--- config.mk ---
export PLATFORM = asap7
export DESIGN_NAME = cache_arbiter
export DESIGN_NICKNAME = d
export VERILOG_FILES = /design/src/rtl/cache_arbiter.sv
export SDC_FILE = /design/constraint.sdc
export NUM_CORES = 1
export LEC_CHECK = 0
export BUFFER_PORTS_ARGS = -buffer_cell BUFx2_ASAP7_75t_R
export CORE_AREA = 1 1 47 47.2
export CORNER = WC
export DETAILED_ROUTE_END_ITERATION = 6
export DIE_AREA = 0 0 48 48.2
export PLACE_DENSITY_LB_ADDON = 0.2
export SLEW_MARGIN = 15
export SYNTH_ARGS = -nofsm -noshare
export SYNTH_HDL_FRONTEND = slang
export SYNTH_SLANG_ARGS = --single-unit
--- constraint.sdc ---
# times in ps, capacitances in fF
create_clock -name clk -period 535 [get_ports clk]
set_input_delay 53.5 -clock clk [delete_from_list [all_inputs] [get_ports clk]]
set_output_delay 53.5 -clock clk [all_outputs]
set_load 2 [all_outputs]
--- src/rtl/cache_arbiter.sv ---
// Serialises I-cache line fills and D-cache fills/writebacks onto the single pmem port.
// Define CACHE_ARBITER_RR_EN to alternate I/D grants instead of fixed D-over-I priority.
module cache_arbiter #(
   parameter int unsigned ADDR_W = 32,
   parameter int unsigned LINE_W = 256
) (
   input  logic              clk,
   input  logic              rst,
   input  logic              icache_read_i,
   input  logic [ADDR_W-1:0] icache_address_i,
   output logic [LINE_W-1:0] icache_rdata_o,
   output logic              icache_resp_o,
   input  logic              dcache_read_i,
   input  logic              dcache_write_i,
   input  logic [ADDR_W-1:0] dcache_address_i,
   input  logic [LINE_W-1:0] dcache_wdata_i,
   output logic [LINE_W-1:0] dcache_rdata_o,
   output logic              dcache_resp_o,
   output logic              pmem_read_o,
   output logic              pmem_write_o,
   output logic [ADDR_W-1:0] pmem_address_o,
   output logic [LINE_W-1:0] pmem_wdata_o,
   input  logic [LINE_W-1:0] pmem_rdata_i,
   input  logic              pmem_resp_i
);

   typedef enum logic [1:0] {
      IDLE       = 2'd0,
      SERVE_I    = 2'd1,
      SERVE_D_RD = 2'd2,
      SERVE_D_WR = 2'd3
   } state_e;

   state_e            state_q, state_d;
   logic [ADDR_W-1:0] addr_q, addr_d;
   logic [LINE_W-1:0] wdata_q, wdata_d;
   logic              pmem_read_q, pmem_write_q;
   logic              dcache_req;
   logic              prefer_d;

`ifdef CACHE_ARBITER_RR_EN
   // last_grant_q: 0 = I-cache completed last, 1 = D-cache completed last
   logic last_grant_q;
   assign prefer_d = ~last_grant_q;
`else
   assign prefer_d = 1'b1;
`endif

   assign dcache_req = dcache_read_i | dcache_write_i;

   always_comb begin
      state_d = state_q;
      addr_d  = addr_q;
      wdata_d = wdata_q;
      case (state_q)
         IDLE: begin
            if (dcache_req && (!icache_read_i || prefer_d)) begin
               addr_d = dcache_address_i;
               // writeback goes ahead of the fill when both are requested
               if (dcache_write_i) begin
                  state_d = SERVE_D_WR;
                  wdata_d = dcache_wdata_i;
               end else begin
                  state_d = SERVE_D_RD;
               end
            end else if (icache_read_i) begin
               state_d = SERVE_I;
               addr_d  = icache_address_i;
            end
         end
         default: begin
            if (pmem_resp_i) state_d = IDLE;
         end
      endcase
   end

   always_ff @(posedge clk) begin
      if (rst) begin
         state_q      <= IDLE;
         addr_q       <= '0;
         wdata_q      <= '0;
         pmem_read_q  <= 1'b0;
         pmem_write_q <= 1'b0;
`ifdef CACHE_ARBITER_RR_EN
         last_grant_q <= 1'b0;
`endif
      end else begin
         state_q      <= state_d;
         addr_q       <= addr_d;
         wdata_q      <= wdata_d;
         pmem_read_q  <= (state_d == SERVE_I) || (state_d == SERVE_D_RD);
         pmem_write_q <= (state_d == SERVE_D_WR);
`ifdef CACHE_ARBITER_RR_EN
         if (pmem_resp_i && (state_q != IDLE)) last_grant_q <= (state_q != SERVE_I);
`endif
      end
   end

   assign pmem_read_o    = pmem_read_q;
   assign pmem_write_o   = pmem_write_q;
   assign pmem_address_o = addr_q;
   assign pmem_wdata_o   = wdata_q;

   assign icache_resp_o  = pmem_resp_i && (state_q == SERVE_I);
   assign dcache_resp_o  = pmem_resp_i && ((state_q == SERVE_D_RD) || (state_q == SERVE_D_WR));
   assign icache_rdata_o = pmem_rdata_i;
   assign dcache_rdata_o = pmem_rdata_i;

endmodule

==> impl_metrics.toml, run 1 <==
[critical_path]
arrival_ps = 503
crit_path_max_fanout = 21
critPathMaxStageDelay_ps = 98
path_cells = "AND2x2, BUFx6f, BUFx2, AO21x1, OA211x2"
crit_required_ps = 625
crit_path_end_kind = "flop"
cp_slowest_cell = "DFFHQNx1"
crit_type = "flop to flop"
cp-start-kind = "flop"
r2r_cells = 5

[placement]
port_buffers = 617
place_hpwl_um = 8960
gp_congestion = 0.544

[clock_tree]
cts_tree = "done"
clkLatencyLatePin_ps = 123
cts_buffers = 22
clock_sinks = 292
clk_pin_slew_ps = 21
ctsLongestPathBuffers = 3
cts.repair.resized = 0
cts_root_buf = "BUFx16f"
cts.htree.levels = 1
cts_post_setup_buffers_inserted = 0

[drt]
drt_drc_violations_left = 0
routed_wl_um = 11200
first_pass_iters = 4
vias_per_cell = 6.36
num_vias = 18200
routedWlPerCell_um = 3.91
first_iter_violations = 308
antenna_left = 0

[grt]
grt_pass1_wl_um = 14400
grt_pass1_vias = 17200
track_usage = 0.0552
grt_max_degree = 70
overflow = 0

[power_and_ir_drop]
peakVddDrop_uv = 2950
p_per_area_nw_per_um2 = 6110
cellLeakagePower_nw = 3380
power_w = 0.00167

[cells_and_area]
antenna_cells = 0
multi_input_area_sq_um = 66.2
layout-drive-gt1-share = 0.621
n_fill_cell = 8597
regArea_sq_um = 85.1
final_nets = 2993
area_growth_pct = 16.8

[flow_run]
maxCapViolCount = 0

[timing]
fmax_mhz = 2420
rsz0062_at_grt = "false"
post-route-period-util = 0.772
maxSlewHeadroom = 0.359
setup_viol = 0
finalSetupTns_ps = 0
slew_violations = 0
min_period_ps = 413
fin_skew_ps = 16.4
hold_viol = 0
worst_slew_pin_slew_ps = 205

[floorplanning]
core_sq_um = 2110
dieArea_sq_um = 2310
die_y_um = 48.2
rows = 170
start_util = 0.111
boundaryPins = 1386
dieWidth_um = 48

[synthesis]
ys_seq_area_frac = 0.364
yosysTopAreaCell = "DFFHQNx1"
syn_inst = 2175
synth.area.top_cells = "DFFHQNx1, BUFx2, OA211x2"
synth_warnings = 1
yosys.area.top_type_share = 0.364
synth_nets = 2757
syn_area_per_cell_sq_um = 0.108
netlist_area_sq_um = 234
synth-seq-cells = 292
ys_types = 18

[run_status]
outcome = "complete, no violations"

[hold_path]
hp-class = "primary input to flop"
min_path_cells = 3
through the flow:
step           hold WS (ps)  utilization  worst slack, ps  cell area [sq um]  std cells
3_3_place_gp           92.8        0.108              114                227       2344
4_1_cts              0.0773        0.130              103                274       2852
5_1_grt                4.88        0.130             99.5                274       2852
6_report               15.7        0.130              122                274       2852
2_1_floorplan          48.3            -              160                234       2175
3_5_place_dp           92.0        0.108              121                227       2344
layout make-up:
type,instances,area share
flip-flops and latches,292,0.311
repair buffers,1141,0.308
multi-input cells,658,0.242
inverters,296,0.0475
well taps,426,0.0454
clock buffers,33,0.0419
clock inverters,6,0.00362
critical path, delay by kind of cell (launching register included):
| family | cells | cell delay, ps |
|---|---|---|
| AOI/OAI and AO/OA | 2 | 85 |
| and+or+nand+nor | 1 | 61 |
| buffers and inverters | 2 | 125 |
| DFF | 1 | 98 |
layer usage:
metal | track usage | wire [um]
M2 | 0.114 | 4260
M3 | 0.0883 | 4100
M4 | 0.0486 | 1880
M5 | 0.0142 | 593
M6 | 0.0170 | 333
M7 | 0 | 1
cell usage after synthesis:
master,n
BUFx2,896
INVx1,296
DFFHQNx1,292
AO21x1,289
OA211x2,289
AND2x2,34
NAND2x1,32
BUFx6f,25
BUFx4f,8
NOR2x1,4
AND3x1,2
OA21x2,2
AOI21x1,1
AOI22x1,1
NOR3x1,1
OAI21x1,1
OR2x2,1
OR3x1,1
cells in the final DEF (no fill, tap or decap), types with 2 or more instances in the layout:
master and instances:
AND2x2 34, BUFx2 1120, BUFx6f 10, NOR2x1 4
BUFx5 7, AO21x1 289, DFFHQNx1 292, NAND2x1 32
AND3x1 2, INVx3 3, BUFx4f 4, OA211x2 289
BUFx16f 3, OA21x2 2, BUFx24 22, INVx1 295
BUFx3 6
flip-flops by register name (all words and copies together) (netlist names):
signal          cells
state_q             2
pmem_write_o        1
pmem_address_o     32
pmem_read_o         1
pmem_wdata_o      256
worst paths after layout:
path | to | slack [ps] | from
worst max-delay path | pmem_wdata_o[251] | 122 | state_q[0]
worst min-delay path | pmem_wdata_o[72] | 16 | dcache_wdata_i[72]
worst max register to register | pmem_wdata_o[251] | 122 | state_q[0]
worst min register to register | pmem_address_o[29] | 125 | pmem_address_o[29]
cell families (layout without fill, tap and decap cells):
kind of cell	Yosys count	after routing	synth area share
buffers and inverters	1225	1476	0.354
AOI/OAI and AO/OA	583	583	0.254
DFF	292	292	0.364
and+or+nand+nor	75	75	0.0283
power breakdown:
group / leakage, nW / internal [W] / switching [W] / total (W)
clock network: 263 / 0.000380 / 0.000215 / 0.000595
registers: 815 / 0.000594 / 0.0000183 / 0.000613
logic: 2300 / 0.000233 / 0.000228 / 0.000464
what timing repair did:
action                                  CTS  global route
hold buffers                            469             0
endpoints found under the setup margin    0             0
hold endpoints to repair                288             0
Power figures use the tool's default switching activity.
==> inputs of run 2 (changes only) <==
Settings changed: ABC_AREA from default to 1, CORE_AREA 1 1 47 47.2 to 1 1 46.1 46.3, DIE_AREA 0 0 48 48.2 to 0 0 47.1 47.3.
Clock period 535 ps to 335 ps, I/O delays scaled along.
==> run 2 against run 1 <==
  * The flow now finishes with violations (negative setup slack)
  * Global-route usage grew 0.21 points
  * Critical path depth rose by 3
  * Via count grew 6.7%
  * Sequential share of layout area down 4.8 points
  * Synthesized cell count fell by 11%
  * First-iteration DRC count is 62% lower
  * Count of clock-buffer cells in the layout is 3 lower
  * Area after synthesis down 5.2%
  * Power up 71%
  * Final cell count up 15%
  * Cell area grew 18%
  * Die area decreased by 3.7%
  * Largest cell class is now non-clock buffers
==> impl_metrics.toml, run 2 <==
[critical_path]
crit_type = "flop to flop"
crit_path_end_kind = "flop"
cp-start-kind = "flop"
crit_path_max_fanout = 8
arrival_ps = 464
r2r_cells = 8
crit_required_ps = 425

[synthesis]
syn_inst = 1931
synth_most_common_cell = "BUFx2"
synth_ff_type = "DFFHQNx1"
synth_warnings = 1
synth.area.top_cells = "DFFHQNx1, OA21x2, BUFx2"
synth-seq-cells = 292
async_flop_share = 0
ys_types = 19
netlist_area_sq_um = 222
synth_nets = 2513
synth_top_cells_by_count = "BUFx2, OA21x2, INVx1, DFFHQNx1, OAI21x1"
yosysTopAreaCell = "DFFHQNx1"
syn_area_per_cell_sq_um = 0.115
yosys.area.top_type_share = 0.383
ys_seq_area_frac = 0.383

[clock_tree]
cts_root_buf = "BUFx16f"
clock_sinks = 292
cts.htree.levels = 1
cts_tree = "done"
clkLatencyLatePin_ps = 117
clk_pin_slew_ps = 21
cts_buffers = 23
ctsLongestPathBuffers = 3

[timing]
rsz0062_at_grt = "true"
setup_viol = 274
min_period_ps = 374
fin_skew_ps = 12.9
worst_slew_pin_slew_ps = 162
post-route-period-util = 1.12
hold_viol = 0
setup_ws_ps = -39.0
maxSlewHeadroom = 0.493
whs_ps = 3.97
slew_violations = 0
fmax_mhz = 2670

[drt]
vias_per_cell = 5.90
antenna_left = 0
first_iter_violations = 117
first_pass_iters = 4
num_vias = 19400
drt_drc_violations_left = 0
routedWlPerCell_um = 3.42
routed_wl_um = 11200

[floorplanning]
dieArea_sq_um = 2230
die_y_um = 47.3
core_sq_um = 2030
start_util = 0.109
dieWidth_um = 47.1
boundaryPins = 1386
rows = 167

[cells_and_area]
area_growth_pct = 45.5
layout-drive-gt1-share = 0.734
largest_reg_flops = 256
layout_commonest_cell = "BUFx2"
final_nets = 3434
layout_common_cells = "BUFx2, OA21x2, INVx1"
fin_util = 0.159
antenna_cells = 0
design_area_sq_um = 323

[grt]
track_usage = 0.0572
overflow = 0
grt_pass1_wl_um = 14300
grt_max_degree = 60
grt_pass1_vias = 17400

[run_status]
outcome = "complete, but fails checks"
violations = "negative setup slack"

[placement]
place_ws_ps = -59.1
dpl_cell_area_sq_um = 236
gp_congestion = 0.548
place_hpwl_um = 8680
port_buffers = 617

[flow_run]
maxCapViolCount = 0

[hold_path]
min_path_cells = 6
hp-class = "primary input to flop"

[power_and_ir_drop]
p_per_area_nw_per_um2 = 8830
peakVddDrop_uv = 4610
power_w = 0.00285
cellLeakagePower_nw = 4460
run 2: changes by cell type after synthesis, moves of 3 or more:
cell and delta:
NOR2x1 +32, OA211x2 -289, OAI21x1 +65, BUFx12f +28, AO21x1 -288, BUFx2 -346
BUFx3 +10, OA21x2 +510, INVx1 +37, BUFx4f -8, AOI21x1 +3
run 2: worst max-delay path, cell delays in order (launching register included):
cell	delay (ps)
DFFHQNx1	92
NAND2x2	34
NOR2x2	26
BUFx12f	37
BUFx12f	32
INVx11	15
BUFx12f	33
BUFx12f	31
OA21x2	31
run 2: routing by layer:
| metal | GRT usage | vias to the layer above | wire (um) |
|---|---|---|---|
| M7 | 0.000423 | - | 11 |
| M6 | 0.0300 | 24 | 590 |
| M5 | 0.0202 | 484 | 808 |
| M4 | 0.0436 | 810 | 1560 |
| M3 | 0.0887 | 1062 | 4040 |
| M2 | 0.116 | 9705 | 4230 |
| M1 | - | 7290 | - |
run 2: final timing paths:
kind	slack [ps]	start	end
max reg2reg	-39	state_q[1]	pmem_wdata_o[183]
max	-39	state_q[1]	pmem_wdata_o[183]
min reg2reg	101	pmem_address_o[9]	pmem_address_o[9]
min	4	icache_address_i[23]	pmem_address_o[23]
run 2: logic make-up after synthesis:
family	count (synthesis)	synth area share
flops	292	0.383
compound gates	583	0.272
simple gates	108	0.0437
buf+inv	948	0.301
run 2: final cells by class:
class / instances / area [sq um]
Inverter: 334 / 14.9
Fill cell: 8514 / 1710
Timing Repair inverter: 1 / 0.190
Sequential cell: 292 / 85.1
Timing Repair Buffer: 1507 / 127
Clock buffer: 30 / 10.9
Tap cell: 418 / 12.2
Clock inverter: 10 / 1.60
Multi-Input combinational cell: 693 / 71.4
run 2: timing repair:
| action | in CTS | in global routing |
|---|---|---|
| pin swaps | 24 | 24 |
| hold buffers | 511 | 235 |
| resized for setup | 254 | 36 |
| setup buffers | 28 | 11 |
| setup endpoints to repair | 287 | 292 |
| endpoints found under the hold margin | 292 | 169 |
| gates cloned | 49 | 5 |
run 2: power by group:
part | total, W | leakage (nW) | internal, W | switching, W
sequential | 0.000981 | 814 | 0.000951 | 0.0000284
clock | 0.000943 | 259 | 0.000587 | 0.000356
combinational | 0.000930 | 3390 | 0.000524 | 0.000403
total | 0.00285 | 4460 | 0.00206 | 0.000787
run 2: through the flow:
step / std cells / setup TNS [ps]
6_report: 3285 / -5711
4_1_cts: 3055 / -8941
5_1_grt: 3285 / -10653
3_5_place_dp: 2428 / -10820
3_3_place_gp: 2428 / -10784
2_1_floorplan: 1931 / -3670
==> inputs of run 3 (changes only) <==
Clock period 335 ps to 330 ps, I/O delays scaled along.
==> run 3 against run 2 <==
  * The flow still finishes with violations (negative setup slack)
  * Largest power group is now clock
  * Clock skew decreased by 5.6 ps
  * Die area unchanged
  * Critical endpoint is now pmem_wdata_o[79]
  * Cell area fell by 2.8%
  * First-iteration DRC count is 39% higher
  * Worst hold slack improved by 1.5 ps
  * Power grew 3.3%
  * Critical path type unchanged
==> impl_metrics.toml, run 3 (synthesized netlist as in run 2, its figures left out) <==
[floorplanning]
die_y_um = 47.3
start_util = 0.109
dieWidth_um = 47.1
dieArea_sq_um = 2230
rows = 167
boundaryPins = 1386
core_sq_um = 2030

[timing]
maxSlewHeadroom = 0.553
setup_ws_ps = -28.9
slew_violations = 0
whs_ps = 5.45
fin_skew_ps = 7.26
post-route-period-util = 1.09
min_period_ps = 359
rsz0062_at_grt = "true"
hold_viol = 0
finalSetupTns_ps = -5720
worst_slew_pin_slew_ps = 143
fmax_mhz = 2790
setup_viol = 289

[critical_path]
cp-endpoint = "pmem_wdata_o[79]"
crit_required_ps = 424
crit_type = "flop to flop"
reg2reg_slack_ps = -29
arrival_ps = 453
r2r_cells = 7
crit_path_end_kind = "flop"
cp-start-kind = "flop"
r2r-start = "state_q[1]"
timing.rr.end = "pmem_wdata_o[79]"
crit_path_max_fanout = 12
cp-startpoint = "state_q[1]"

[power_and_ir_drop]
p_per_area_nw_per_um2 = 9380
cellLeakagePower_nw = 4260
peakVddDrop_uv = 3860

[drt]
first_iter_violations = 163
routed_wl_um = 10900
routedWlPerCell_um = 3.35
num_vias = 19200
first_pass_iters = 3
drt_drc_violations_left = 0
antenna_left = 0
vias_per_cell = 5.91

[cells_and_area]
area_growth_pct = 41.5
antenna_cells = 0
final_nets = 3398
layout_common_cells = "BUFx2, OA21x2, INVx1"
largest_reg_flops = 256
layout_commonest_cell = "BUFx2"
layout-drive-gt1-share = 0.730
n_fill_cell = 8393
fin_util = 0.155
multi_input_area_sq_um = 70.2
regArea_sq_um = 85.1

[clock_tree]
clk_pin_slew_ps = 20
clkLatencyLatePin_ps = 113
cts_tree = "done"
ctsLongestPathBuffers = 3
clock_sinks = 292
cts_root_buf = "BUFx16f"
cts.htree.levels = 1
cts_buffers = 23

[run_status]
outcome = "complete, but fails checks"
violations = "negative setup slack"

[hold_path]
hp-class = "primary input to flop"

[placement]
place_ws_ps = -39.7
gp_congestion = 0.545
place_hpwl_um = 8720
port_buffers = 617

[grt]
grt_pass1_wl_um = 13900
grt_pass1_vias = 16900
grt_max_degree = 34
overflow = 0
track_usage = 0.0550

[flow_run]
maxCapViolCount = 0
==> run 3: cell types whose count changed in the layout (fill, tap and decap cells not counted), sizes merged <==
cell | previous run | this run
CKINVDC | 3 | 2
INV | 342 | 338
BUF | 1537 | 1509
AO21 | 3 | 1
==> run 3: layout make-up <==
| cell class | count | share of cell area |
|---|---|---|
| Clock inverter | 6 | 0.00241 |
| Timing Repair Buffer | 1474 | 0.373 |
| Clock buffer | 35 | 0.0426 |
| Sequential cell | 292 | 0.271 |
| Inverter | 334 | 0.0483 |
| Multi-Input combinational cell | 691 | 0.223 |
| Tap cell | 418 | 0.0388 |
==> run 3: per-stage QoR <==
stage / total power (W) / cells / cell area (sq um)
after floorplan: 0.00162 / 1931 / 222
final: 0.00295 / 3250 / 314
after CTS: 0.00296 / 3006 / 296
after detailed placement: 0.00172 / 2438 / 237
after global placement: 0.00172 / 2438 / 237
after global routing: 0.00307 / 3250 / 314
==> run 3: power breakdown <==
part / switching (W) / total (W) / internal, W
sequential: 0.0000276 / 0.000994 / 0.000966
combinational: 0.000390 / 0.000862 / 0.000468
clock: 0.000367 / 0.00109 / 0.000726
total: 0.000785 / 0.00295 / 0.00216
==> run 3: metal layers <==
layer / routed length (um) / vias up / track usage / part of all wire
M1: - / 7215 / - / -
M2: 4180 / 9557 / 0.117 / 0.38
M3: 3680 / 1114 / 0.0797 / 0.34
M4: 1660 / 807 / 0.0422 / 0.15
M5: 779 / 499 / 0.0203 / 0.072
M6: 586 / 29 / 0.0300 / 0.054
M7: 3 / - / 0 / 0.00028
==> run 3: worst min path at each step <==
| stage | startpoint | endpoint | cells past startpoint | slack [ps] |
|---|---|---|---|---|
| after global routing | dcache_wdata_i[64] | pmem_wdata_o[64] | 4 | 0.04 |
| after CTS | dcache_wdata_i[108] | pmem_wdata_o[108] | 2 | -51 |
| after detailed placement | pmem_rdata_i[123] | dcache_rdata_o[123] | 0 | 66 |
| after global placement | pmem_rdata_i[123] | dcache_rdata_o[123] | 0 | 66 |
| after floorplan | dcache_wdata_i[0] | pmem_wdata_o[0] | 1 | 50 |
| final | icache_read_i | pmem_read_o | 5 | 5 |
==> run 3: repair_timing <==
| action | 4_1_cts | 5_1_grt |
|---|---|---|
| endpoints found under the setup margin | 290 | 294 |
| cloned | 19 | 2 |
| resized for setup | 109 | 9 |
| hold endpoints to repair | 292 | 183 |
| pin swaps | 28 | 27 |
| hold buffers | 502 | 242 |
| setup buffers | 6 | 0 |
==> run 3: worst max-delay path, stage by stage (launching register included) <==
cell      delay, ps
DFFHQNx1         92
NAND2x2          24
NOR2x2           32
BUFx12f          42
BUFx12f          36
BUFx12f          35
OA21x2           32
OA21x2           30
